### src/rtl/hog_pkg.sv
// Shared definitions for the HOG/SVM datapath width-conversion blocks.
package hog_pkg;

  typedef enum logic {
    ST_IDLE  = 1'b0,
    ST_SHIFT = 1'b1
  } state_t;

  // Counter must hold RATIO itself, not just RATIO-1.
  function automatic int unsigned cnt_w(input int unsigned ratio);
    return $clog2(ratio + 1);
  endfunction

endpackage

### src/rtl/parallel_to_serial_slice_counter.sv
// Loadable down-counter tracking how many slices of the held word remain.
module slice_counter
  import hog_pkg::*;
#(
  parameter int unsigned RATIO = 2,
  parameter int unsigned CNT_W = cnt_w(RATIO)
) (
  input  logic             clk,
  input  logic             rst,
  input  logic             clear,
  input  logic             load,
  input  logic             dec,
  output logic [CNT_W-1:0] cnt,
  output logic             is_one
);

  always_ff @(posedge clk) begin
    if (rst || clear) begin
      cnt <= '0;
    end else if (load) begin
      cnt <= CNT_W'(RATIO);
    end else if (dec) begin
      cnt <= cnt - CNT_W'(1);
    end
  end

  assign is_one = (cnt == CNT_W'(1));

endmodule

### src/rtl/parallel_to_serial.sv
// Splits a RATIO*DATA_W word into RATIO slices, MSB slice first, with
// ready/valid on both sides and same-cycle reload after the last slice.
module parallel_to_serial
  import hog_pkg::*;
#(
  parameter int unsigned DATA_W = 32,
  parameter int unsigned RATIO  = 2
) (
  input  logic                    clk,
  input  logic                    rst,
  input  logic                    clear,
  input  logic [DATA_W*RATIO-1:0] i_data,
  input  logic                    i_valid,
  output logic                    i_ready,
  output logic [DATA_W-1:0]       o_data,
  output logic                    o_valid,
  output logic                    o_last,
  input  logic                    o_ready
);

  localparam int unsigned CNT_W  = cnt_w(RATIO);
  localparam int unsigned WIDE_W = DATA_W * RATIO;

  state_t             state;
  state_t             state_n;
  logic [WIDE_W-1:0]  sreg;
  logic [CNT_W-1:0]   cnt;
  logic               is_one;
  logic               load;
  logic               dec;
  logic               acc;
  logic               emit;

  assign o_valid = (state == ST_SHIFT);
  assign o_last  = o_valid & is_one;
  assign o_data  = sreg[WIDE_W-1 -: DATA_W];
  assign i_ready = ~rst & ~clear & (~o_valid | (o_last & o_ready));
  assign acc     = i_valid & i_ready;
  assign emit    = o_valid & o_ready;

  always_comb begin
    state_n = state;
    load    = 1'b0;
    dec     = 1'b0;
    unique case (state)
      ST_IDLE: begin
        if (acc) begin
          load    = 1'b1;
          state_n = ST_SHIFT;
        end
      end
      ST_SHIFT: begin
        if (emit) begin
          if (!is_one) begin
            // Zero check keeps the counter from ever wrapping.
            dec = (cnt != '0);
          end else if (acc) begin
            load = 1'b1;
          end else begin
            state_n = ST_IDLE;
          end
        end
      end
      default: state_n = ST_IDLE;
    endcase
  end

  always_ff @(posedge clk) begin
    if (rst || clear) begin
      state <= ST_IDLE;
    end else begin
      state <= state_n;
    end
  end

  always_ff @(posedge clk) begin
    if (rst || clear) begin
      sreg <= '0;
    end else if (load) begin
      sreg <= i_data;
    end else if (dec) begin
      sreg <= sreg << DATA_W;
    end
  end

  slice_counter #(
    .RATIO (RATIO),
    .CNT_W (CNT_W)
  ) u_slice_counter (
    .clk    (clk),
    .rst    (rst),
    .clear  (clear),
    .load   (load),
    .dec    (dec),
    .cnt    (cnt),
    .is_one (is_one)
  );

endmodule

### config.mk
export PLATFORM = ihp-sg13g2
export DESIGN_NAME = parallel_to_serial
export DESIGN_NICKNAME = d
export VERILOG_FILES = /design/src/rtl/hog_pkg.sv /design/src/rtl/parallel_to_serial_slice_counter.sv /design/src/rtl/parallel_to_serial.sv
export SDC_FILE = /design/constraint.sdc
export NUM_CORES = 1
export LEC_CHECK = 0
export BUFFER_PORTS_ARGS = -buffer_cell sg13g2_buf_2
export CAP_MARGIN = 10
export CELL_PAD_IN_SITES_DETAIL_PLACEMENT = 1
export CELL_PAD_IN_SITES_GLOBAL_PLACEMENT = 1
export CORE_MARGIN = 30
export CORE_UTILIZATION = 42
export DETAILED_ROUTE_END_ITERATION = 10
export GPL_TIMING_DRIVEN = 0
export PLACE_DENSITY = 0.85
export SLEW_MARGIN = 15
export SYNTH_ARGS = -nofsm -noshare
export SYNTH_HDL_FRONTEND = slang
export SYNTH_SLANG_ARGS = --single-unit
export TNS_END_PERCENT = 10
### constraint.sdc
create_clock -name clk -period 1.5 [get_ports clk]
set_clock_uncertainty 0.15 [all_clocks]
set_input_delay 0.15 -clock clk [delete_from_list [all_inputs] [get_ports clk]]
set_output_delay 0.15 -clock clk [all_outputs]
set_load 0.05 [all_outputs]
==> results of run 1 <==
## final timing paths
path / endpoint / slack (ps) / cells after the start
max reg2reg: sreg[61] / 20 / 9
min: sreg[1] / 40 / 5
min reg2reg: sreg[12] / 150 / 2
max: sreg[61] / 20 / 9
## layer usage
layer	GRT usage (%)	wire [um]	share of wire, %
Metal2	23.7	12400	56
Metal3	11.9	8670	39
Metal4	0.538	1180	5.3
Metal5	0	0	0
## repair_timing
action | in CTS | in global routing
gates cloned | 0 | 0
hold buffers | 66 | 0
endpoints found under the hold margin | 65 | 0
setup buffers | 4 | 17
pin swaps | 3 | 6
resized for setup | 27 | 15
setup endpoints to repair | 59 | 46
## critical path: cells and delay by family, from the launching register on
family | cells | cell delay (ps)
AO/OA/AOI/OAI | 2 | 210
AND/OR/NAND/NOR | 2 | 280
buffers and inverters | 5 | 530
flip-flops | 1 | 190
## registers in the layout, indices dropped and copies added (netlist names)
register             flops
sreg                    64
u_slice_counter.cnt      2
o_valid                  1
## power by group through the flow
| stage | logic, uW | clock network [uW] | registers, uW |
|---|---|---|---|
| CTS | 476 | 1400 | 2510 |
| global placement | 326 | 0 | 2530 |
| floorplan | 204 | 0 | 2530 |
| finish | 507 | 1380 | 2510 |
| detailed placement | 356 | 0 | 2530 |
| global route | 541 | 1490 | 2510 |
## synth_stat cells (2+ instances only)
| master | count |
|---|---|
| a21o_1 | 32 |
| nand2_1 | 35 |
| and3_1 | 2 |
| dfrbpq_1 | 67 |
| o21ai_1 | 66 |
| nand4_1 | 32 |
| nor2b_1 | 4 |
| buf_8 | 13 |
| buf_1 | 47 |
| and2_1 | 2 |
| a22oi_1 | 2 |
| a21oi_1 | 2 |
| nand3_1 | 64 |
| nand2b_1 | 3 |
| buf_2 | 11 |
| nor2b_2 | 2 |
## cell type report
class / instances / area share [%]
tie cells: 67 / 4.87
clock buffers: 17 / 3.93
plain buffers: 72 / 7.87
clock inverters: 13 / 0.709
repair buffers: 228 / 25.6
multi-input cells: 250 / 24.1
flip-flops and latches: 67 / 32.9
## layout by cell type, fill, tap and decap left out, types with 2 or more instances in the layout
| master | count |
|---|---|
| buf_2 | 126 |
| buf_1 | 82 |
| tiehi | 67 |
| o21ai_1 | 66 |
| dlygate4sd3_1 | 65 |
| nand3_1 | 64 |
| dfrbpq_1 | 64 |
| nand2_1 | 35 |
| buf_8 | 33 |
| nand4_1 | 32 |
| a21o_1 | 32 |
| inv_1 | 13 |
| buf_4 | 10 |
| nor2b_1 | 4 |
| nand2b_1 | 3 |
| dfrbpq_2 | 3 |
| and2_1 | 2 |
| and3_1 | 2 |
| nor2b_2 | 2 |
| a22oi_1 | 2 |
| a21oi_1 | 2 |
## stage by stage
stage          worst slack [ps]  instances  hold WS [ps]  area (sq um)
6_report                   24.5        714          40.6          9980
5_1_grt                   -34.0        714          31.2          9980
4_1_cts                    5.35        697          1.56          9790
3_5_place_dp               -370        597           135          8140
3_3_place_gp                136        559           131          7870
2_1_floorplan               240        456           105          6930
## logic make-up after synthesis
| logic type | Yosys count | share of synthesized area [%] |
|---|---|---|
| buffers and inverters | 72 | 11.8 |
| AOI/OAI and AO/OA | 102 | 16.2 |
| other | 1 | 0.112 |
| DFF | 67 | 50.9 |
| and+or+nand+nor | 148 | 21.0 |
==> results.yml, run 1 <==
outcome:
  status: "finished, violations left"
  violations: "fanout limit"
critical_path:
  end_kind: "flip-flop"
  path_max_fanout: 8
  cp.required_ps: 1570
  crit_chain: "buf_8, buf_4, and3_1, buf_4, buf_2, buf_2, nand3_1, o21ai_1, a21o_1"
  cp-startpoint: "o_valid"
  crit_path_start_kind: "flip-flop"
  r2r-start: "o_valid"
  cp.arrival_ps: 1540
  path_class: "flip-flop to flip-flop"
  crit_path_top_delay_cell: "dfrbpq_2"
  max_stage_delay_ps: 190
synthesis:
  synth_seq_area_share_pct: 50.9
  synth_cell_types: 22
  synth_cells: 390
  postSynthAreaPerCell_sq_um: 16.5
  synth_area_leaders: "dfrbpq_1 (51%), o21ai_1 (9.3%), nand3_1 (9.0%)"
  synth_area_sq_um: 6450
  synth_top_cell_area_share_pct: 50.9
  yosys.area.top_type: "dfrbpq_1"
  ys.flop_type: "dfrbpq_1"
  ys.warnings.count: 1
  synth_seq_cells: 67
layout:
  drive_above_1_share_pct: 24.6
  area_delta_synth_final_pct: 54.7
  regArea_sq_um: 3290
  utilization_pct: 66.9
  multi_input_area_sq_um: 2400
  final_nets: 772
  diodes: 0
  fillerInstances: 1000
die:
  die_y_um: 184
  coreArea_sq_um: 14900
  die_area_sq_um: 33800
  ios: 104
  die-width_um: 184
  fp-row-count: 32
  tapCellCount: 0
  initial_core_util_pct: 43.3
placement:
  hpwl_um: 14900
  gp_congestion: 0.550
  port_buffers: 103
timing:
  fin_crit_sh_pct: 98.4
  worstMarginPinSlew_ps: 200
  slew_viol_final: 0
  fanout_violations: 1
  slew_headroom_pct: 92.0
  hold_viol: 0
  fin_crit_ps: 1480
  grt_setup_unrepaired: "true"
  tns_ps: 0
  setup_violations: 0
  fmax_ghz: 0.678
pwr:
  total_power_uw: 4400
  switching_power_uw: 826
  p_leak_uw: 0.306
  swShare_pct: 18.8
  seqPwrFrac_pct: 57.1
  intPower_uw: 3580
  ir_worst_vdd_mv: 9.52
  combPwrFrac_pct: 11.5
  pwr-share-clk_pct: 31.4
  powerDensity_nw_per_um2: 441
clock_tree:
  htree_levels: 4
  clockBufferDepth: 2
  clock-root-buffer: "buf_4"
  cts_made_buffers: 17
  path_clk_slew_ps: 30
  clkLatencyLatePin_ps: 330
  cts_tree: "built"
  clock-sinks: 67
global_route:
  grt_overflow: 0
  grt_usage_pct: 8.69
  grt_max_degree: 17
  grt_pass1_wl_um: 32300
  grt_pass1_vias: 4172
  antenna_found_initial: 0
min_path:
  hp-start: "i_valid"
  hp-class: "input port to flip-flop"
routing:
  wl_per_cell_um: 31.2
  vias: 4035
  firstDrtPassIters: 5
  via_per_inst: 5.65
  drt-initial-drc-count: 237
  drtAntennaViolNets: 0
  routed_wl_um: 22300
  drc: 0
job:
  cap_violations: 0
Power figures use the tool's default switching activity.
==> run 2: changes to the inputs <==
--- a/config.mk
+++ b/config.mk
@@ -5,7 +5,7 @@
 export SDC_FILE = /design/constraint.sdc
 export NUM_CORES = 1
 export LEC_CHECK = 0
-export BUFFER_PORTS_ARGS = -buffer_cell sg13g2_buf_2
+export BUFFER_PORTS_ARGS = -buffer_cell sg13g2_buf_4
 export CAP_MARGIN = 10
 export CELL_PAD_IN_SITES_DETAIL_PLACEMENT = 1
 export CELL_PAD_IN_SITES_GLOBAL_PLACEMENT = 1
==> run 2 against run 1 <==
- the run ends with fanout limit, setup timing unresolved
- non-clock buffer count rose by 13
- critical path depth rose by 2
- via count rose by 16%
- fmax fell by 6.5%
- power rose by 4.4%
- wire length rose by 28%
- core utilization rose by 5.5 points
- sequential cell count did not move
- sequential power barely moved
- die area did not move
- count of clock-buffer cells in the layout did not move
- sequential share of layout area fell by 2.5 points
- critical path type unchanged
==> results.yml, run 2 (synthesized netlist as in run 1, its figures left out) <==
outcome:
  violations: "fanout limit, setup timing"
  status: "finished, violations left"
clock_tree:
  clock-root-buffer: "buf_4"
  clockBufferDepth: 2
  path_clk_slew_ps: 40
  clkLatencyLatePin_ps: 340
  cts_made_buffers: 17
  cts_tree: "built"
  clock-sinks: 67
  htree_levels: 4
routing:
  routed_wl_um: 28500
  firstDrtPassIters: 5
  vias: 4664
  drt-initial-drc-count: 422
  wl_metal3_um: 10300
  drc: 0
  wl_metal2_um: 15300
  drtAntennaViolNets: 0
  wl_per_cell_um: 39.2
  via_per_inst: 6.42
  wl_metal4_um: 2800
timing:
  grt_setup_unrepaired: "true"
  setup_violations: 18
  slew_headroom_pct: 90.8
  worstMarginPinSlew_ps: 230
  hold_viol: 0
  hold_ws_ps: 39.7
  fanout_violations: 1
  setup_slack_ps: -78.5
  fmax_ghz: 0.634
  slew_viol_final: 0
  fin_crit_ps: 1580
  fin_crit_sh_pct: 105
layout:
  area_delta_synth_final_pct: 67.5
  final_nets: 785
  diodes: 0
  fillerInstances: 919
  top_register: "sreg"
  layout_commonest_cell: "buf_4"
  layout_common_cells: "buf_4 (106), buf_1 (85), tiehi (67)"
  largest_reg_flops: 64
  drive_above_1_share_pct: 25.9
  final_cells: 727
die:
  ios: 104
  die_y_um: 184
  die-width_um: 184
  initial_core_util_pct: 43.3
  coreArea_sq_um: 14900
  tapCellCount: 0
  die_area_sq_um: 33800
  fp-row-count: 32
global_route:
  grt_pass1_vias: 4378
  grt_overflow: 0
  grt_max_degree: 17
  grt_pass1_wl_um: 35000
  antenna_found_initial: 0
  grt_usage_pct: 9.52
pwr:
  seqPwrFrac_pct: 54.7
  pwr-share-clk_pct: 31.9
  intPower_uw: 3650
  combPwrFrac_pct: 13.4
  swShare_pct: 20.7
  p_leak_uw: 0.278
  switching_power_uw: 952
  ir_worst_vdd_mv: 5.26
  powerDensity_nw_per_um2: 425
placement:
  dp.cells: 597
  hpwl_um: 15100
  port_buffers: 103
  pre_cts_ws_ps: -354
  gp_congestion: 0.552
min_path:
  hp-class: "input port to flip-flop"
  hp-start: "i_valid"
  hold_depth: 5
  holdPathEnd: "sreg[0]"
critical_path:
  ff2ff_path_depth: 11
  end_kind: "flip-flop"
  path_max_fanout: 5
  cp.required_ps: 1560
  cp.arrival_ps: 1630
  crit_path_start_kind: "flip-flop"
  timing.rr.end: "sreg[30]"
  path_class: "flip-flop to flip-flop"
  r2r_slack_ps: -80
  r2r-start: "u_slice_counter.cnt[1]"
job:
  cap_violations: 0
==> run 2: routing by layer <==
metal	up-vias	part of all wire, %	GRT usage (%)
Metal1	2011	-	-
Metal2	2316	54	26.4
Metal3	328	36	12.7
Metal4	9	9.8	0.459
Metal5	-	0.25	0.0313
==> run 2: power by group through the flow <==
stage               Clock, uW  Sequential, uW  Combinational (uW)
CTS                      1400            2510                 538
global route             1540            2520                 645
finish                   1470            2520                 617
global placement            0            2530                 378
floorplan                   0            2530                 204
detailed placement          0            2530                 409
==> run 2: how the worst max path moves through the flow <==
stage                           startpoint       end  slack (ps)  cells past startpoint
global placement                       rst   i_ready         160                      7
CTS                 u_slice_counter.cnt[1]  sreg[30]         0.6                     14
global route        u_slice_counter.cnt[1]   i_ready        -140                      6
floorplan                          o_valid  sreg[40]         240                      7
detailed placement                     rst   sreg[9]        -350                     10
finish              u_slice_counter.cnt[1]  sreg[30]         -80                     11
==> run 2: timing repair <==
| action | 4_1_cts | 5_1_grt |
|---|---|---|
| setup endpoints to repair | 63 | 61 |
| pin swaps | 3 | 9 |
| resized for setup | 22 | 42 |
| hold buffers | 66 | 1 |
| hold endpoints to repair | 65 | 1 |
| gates cloned | 0 | 0 |
| setup buffers | 25 | 18 |
==> run 2: per-stage QoR <==
stage / total power [uW] / utilization (%) / setup TNS, ps / area, sq um
6_report: 4600 / 72.5 / -374 / 10800
5_1_grt: 4700 / 72.5 / -2680 / 10800
4_1_cts: 4440 / 70.5 / 0 / 10500
3_5_place_dp: 2940 / 58.3 / -10800 / 8700
3_3_place_gp: 2910 / 56.5 / 0 / 8430
2_1_floorplan: 2730 / - / 0 / 6930
==> run 2: final cells by class <==
class / count / area (sq um) / share of cell area, %
Timing Repair Buffer: 243 / 3410 / 31.5
Sequential cell: 67 / 3290 / 30.4
Multi-Input combinational cell: 250 / 2410 / 22.3
Buffer: 70 / 753 / 6.96
Tie cell: 67 / 486 / 4.50
Clock buffer: 17 / 392 / 3.62
Clock inverter: 13 / 70.8 / 0.654
==> run 2: critical path: stages (launching register included) <==
cell and delay, ps:
dfrbpq_2 200, nand3b_1 190, nand2_2 140, buf_1 120
buf_1 80, buf_1 60, buf_1 60, buf_1 80
buf_1 70, buf_1 70, nand4_1 130, o21ai_1 90
==> run 3: changes to the inputs <==
--- a/config.mk
+++ b/config.mk
@@ -10,10 +10,11 @@
 export CELL_PAD_IN_SITES_DETAIL_PLACEMENT = 1
 export CELL_PAD_IN_SITES_GLOBAL_PLACEMENT = 1
 export CORE_MARGIN = 30
-export CORE_UTILIZATION = 42
+export CORE_UTILIZATION = 43
+export CTS_BUF_LIST = sg13g2_buf_8
 export DETAILED_ROUTE_END_ITERATION = 10
 export GPL_TIMING_DRIVEN = 0
-export PLACE_DENSITY = 0.85
+export PLACE_DENSITY = 0.87
 export SLEW_MARGIN = 15
 export SYNTH_ARGS = -nofsm -noshare
 export SYNTH_HDL_FRONTEND = slang
==> constraint.sdc (replaced) <==
create_clock -name clk -period 1.5 [get_ports clk]
set_clock_uncertainty 0.15 [all_clocks]
set_input_delay 0.075 -clock clk [delete_from_list [all_inputs] [get_ports clk]]
set_output_delay 0.075 -clock clk [all_outputs]
set_load 0.05 [all_outputs]
==> run 3 against run 2 <==
- the flow still finishes with violations (fanout limit, setup timing)
- wire length shrank 6.9%
- register-to-register slack gained 70 ps
- fmax grew 4.7%
- via count shrank 4.7%
- hold slack lost 18 ps
- core utilization shrank 1.2 points
- first-iteration DRC count shrank 22%
- sequential share of layout area grew 0.90 points
- count of clock-buffer cells in the layout is the same
- critical path depth shrank 1
- cell area shrank 2.9%
- critical path type unchanged
- critical endpoint is now sreg[27]
- largest cell class unchanged
==> results.yml, run 3 (synthesized netlist as in run 1, its figures left out) <==
outcome:
  status: "finished, violations left"
  violations: "fanout limit, setup timing"
die:
  die_y_um: 183
  fp-row-count: 32
  die-width_um: 183
  tapCellCount: 0
  ios: 104
  coreArea_sq_um: 14700
  initial_core_util_pct: 43.8
  die_area_sq_um: 33300
routing:
  vias: 4445
  wl_metal4_um: 2340
  drtAntennaViolNets: 0
  drc: 0
  drt-initial-drc-count: 329
  via_per_inst: 6.36
  firstDrtPassIters: 4
  routed_wl_um: 26600
  wl_metal3_um: 9690
  wl_metal2_um: 14500
  wl_per_cell_um: 38.0
  top_layer: "Metal4"
timing:
  fmax_ghz: 0.663
  worstMarginPinSlew_ps: 228
  grt_setup_unrepaired: "true"
  setup_violations: 1
  slew_headroom_pct: 90.9
  fin_crit_ps: 1510
  fin_crit_sh_pct: 101
  hold_viol: 0
  slew_viol_final: 0
  hold_ws_ps: 21.3
  tns_ps: -7.54
  setup_slack_ps: -7.54
  fanout_violations: 1
layout:
  final_nets: 757
  layout_common_cells: "buf_4 (119), tiehi (67), o21ai_1 (66), dlygate4sd3_1 (66)"
  largest_reg_flops: 64
  area_delta_synth_final_pct: 62.7
  drive_above_1_share_pct: 26.3
  layout_commonest_cell: "buf_4"
  top_register: "sreg"
  diodes: 0
clock_tree:
  clockBufferDepth: 2
  clock-sinks: 67
  htree_levels: 4
  cts_tree: "built"
  clock-root-buffer: "buf_8"
  path_clk_slew_ps: 30
  cts_made_buffers: 17
  clkLatencyLatePin_ps: 230
pwr:
  intPower_uw: 3650
  pwr-share-clk_pct: 31.9
  total_power_uw: 4560
  ir_worst_vdd_mv: 7.31
  combPwrFrac_pct: 12.9
  swShare_pct: 19.9
  p_leak_uw: 0.288
  seqPwrFrac_pct: 55.2
  switching_power_uw: 910
  powerDensity_nw_per_um2: 434
global_route:
  antenna_found_initial: 0
  grt_pass1_vias: 4463
  grt_max_degree: 17
  grt_pass1_wl_um: 36600
  grt_usage_pct: 10.0
  grt_overflow: 0
critical_path:
  cp-startpoint: "o_valid"
  cp.required_ps: 1440
  path_class: "flip-flop to flip-flop"
  cp.arrival_ps: 1440
  path_max_fanout: 8
  crit_path_start_kind: "flip-flop"
  r2r-start: "o_valid"
  end_kind: "flip-flop"
placement:
  port_buffers: 103
  gp_congestion: 0.548
  pre_cts_ws_ps: -343
  hpwl_um: 15200
job:
  cap_violations: 0
min_path:
  hp-start: "i_valid"
  hp-class: "input port to flip-flop"
-- run 3: power groups by stage --
stage          logic (uW)  registers [uW]  clock network, uW
2_1_floorplan         204            2530                  0
3_5_place_dp          410            2530                  0
6_report              587            2520               1460
4_1_cts               532            2510               1410
3_3_place_gp          379            2530                  0
5_1_grt               620            2520               1520
-- run 3: what timing repair did --
item,CTS,global route
hold buffers,67,0
pin swaps,1,8
hold endpoints to repair,65,0
setup buffers,2,5
setup endpoints to repair,64,60
gates resized for setup,19,37
-- run 3: layout make-up --
type                       count  area, sq um
timing repair buffer         214         3090
buffer                        71          764
tie                           67          486
sequential                    67         3290
fill                         903         4250
clock buffer                  17          401
clock inverter                13         70.8
multi-input combinational    250         2410
-- run 3: metal layers --
layer	GRT usage, %	vias up
Metal1	-	1963
Metal2	28.1	2207
Metal3	12.9	275
Metal4	1.01	0
Metal5	0	-
-- run 3: path summary, 6_finish.rpt --
check	cells past startpoint	slack (ps)	endpoint
max	10	-8	sreg[27]
min	4	20	sreg[29]
max reg2reg	10	-8	sreg[27]
min reg2reg	2	160	sreg[15]
-- run 3: stage by stage --
stage,cell area (sq um),std cells,utilization [%]
2_1_floorplan,6930,456,-
3_3_place_gp,8430,559,57.1
3_5_place_dp,8700,597,59.0
4_1_cts,10300,696,70.0
5_1_grt,10500,699,71.2
6_report,10500,699,71.2
-- run 3: critical path, cell delays in order, from the launching register on --
cell	delay, ps
dfrbpq_2	190
buf_8	80
buf_4	90
and3_1	110
buf_4	110
nor2b_2	140
buf_2	130
buf_8	70
buf_4	110
nand2_1	70
o21ai_1	120
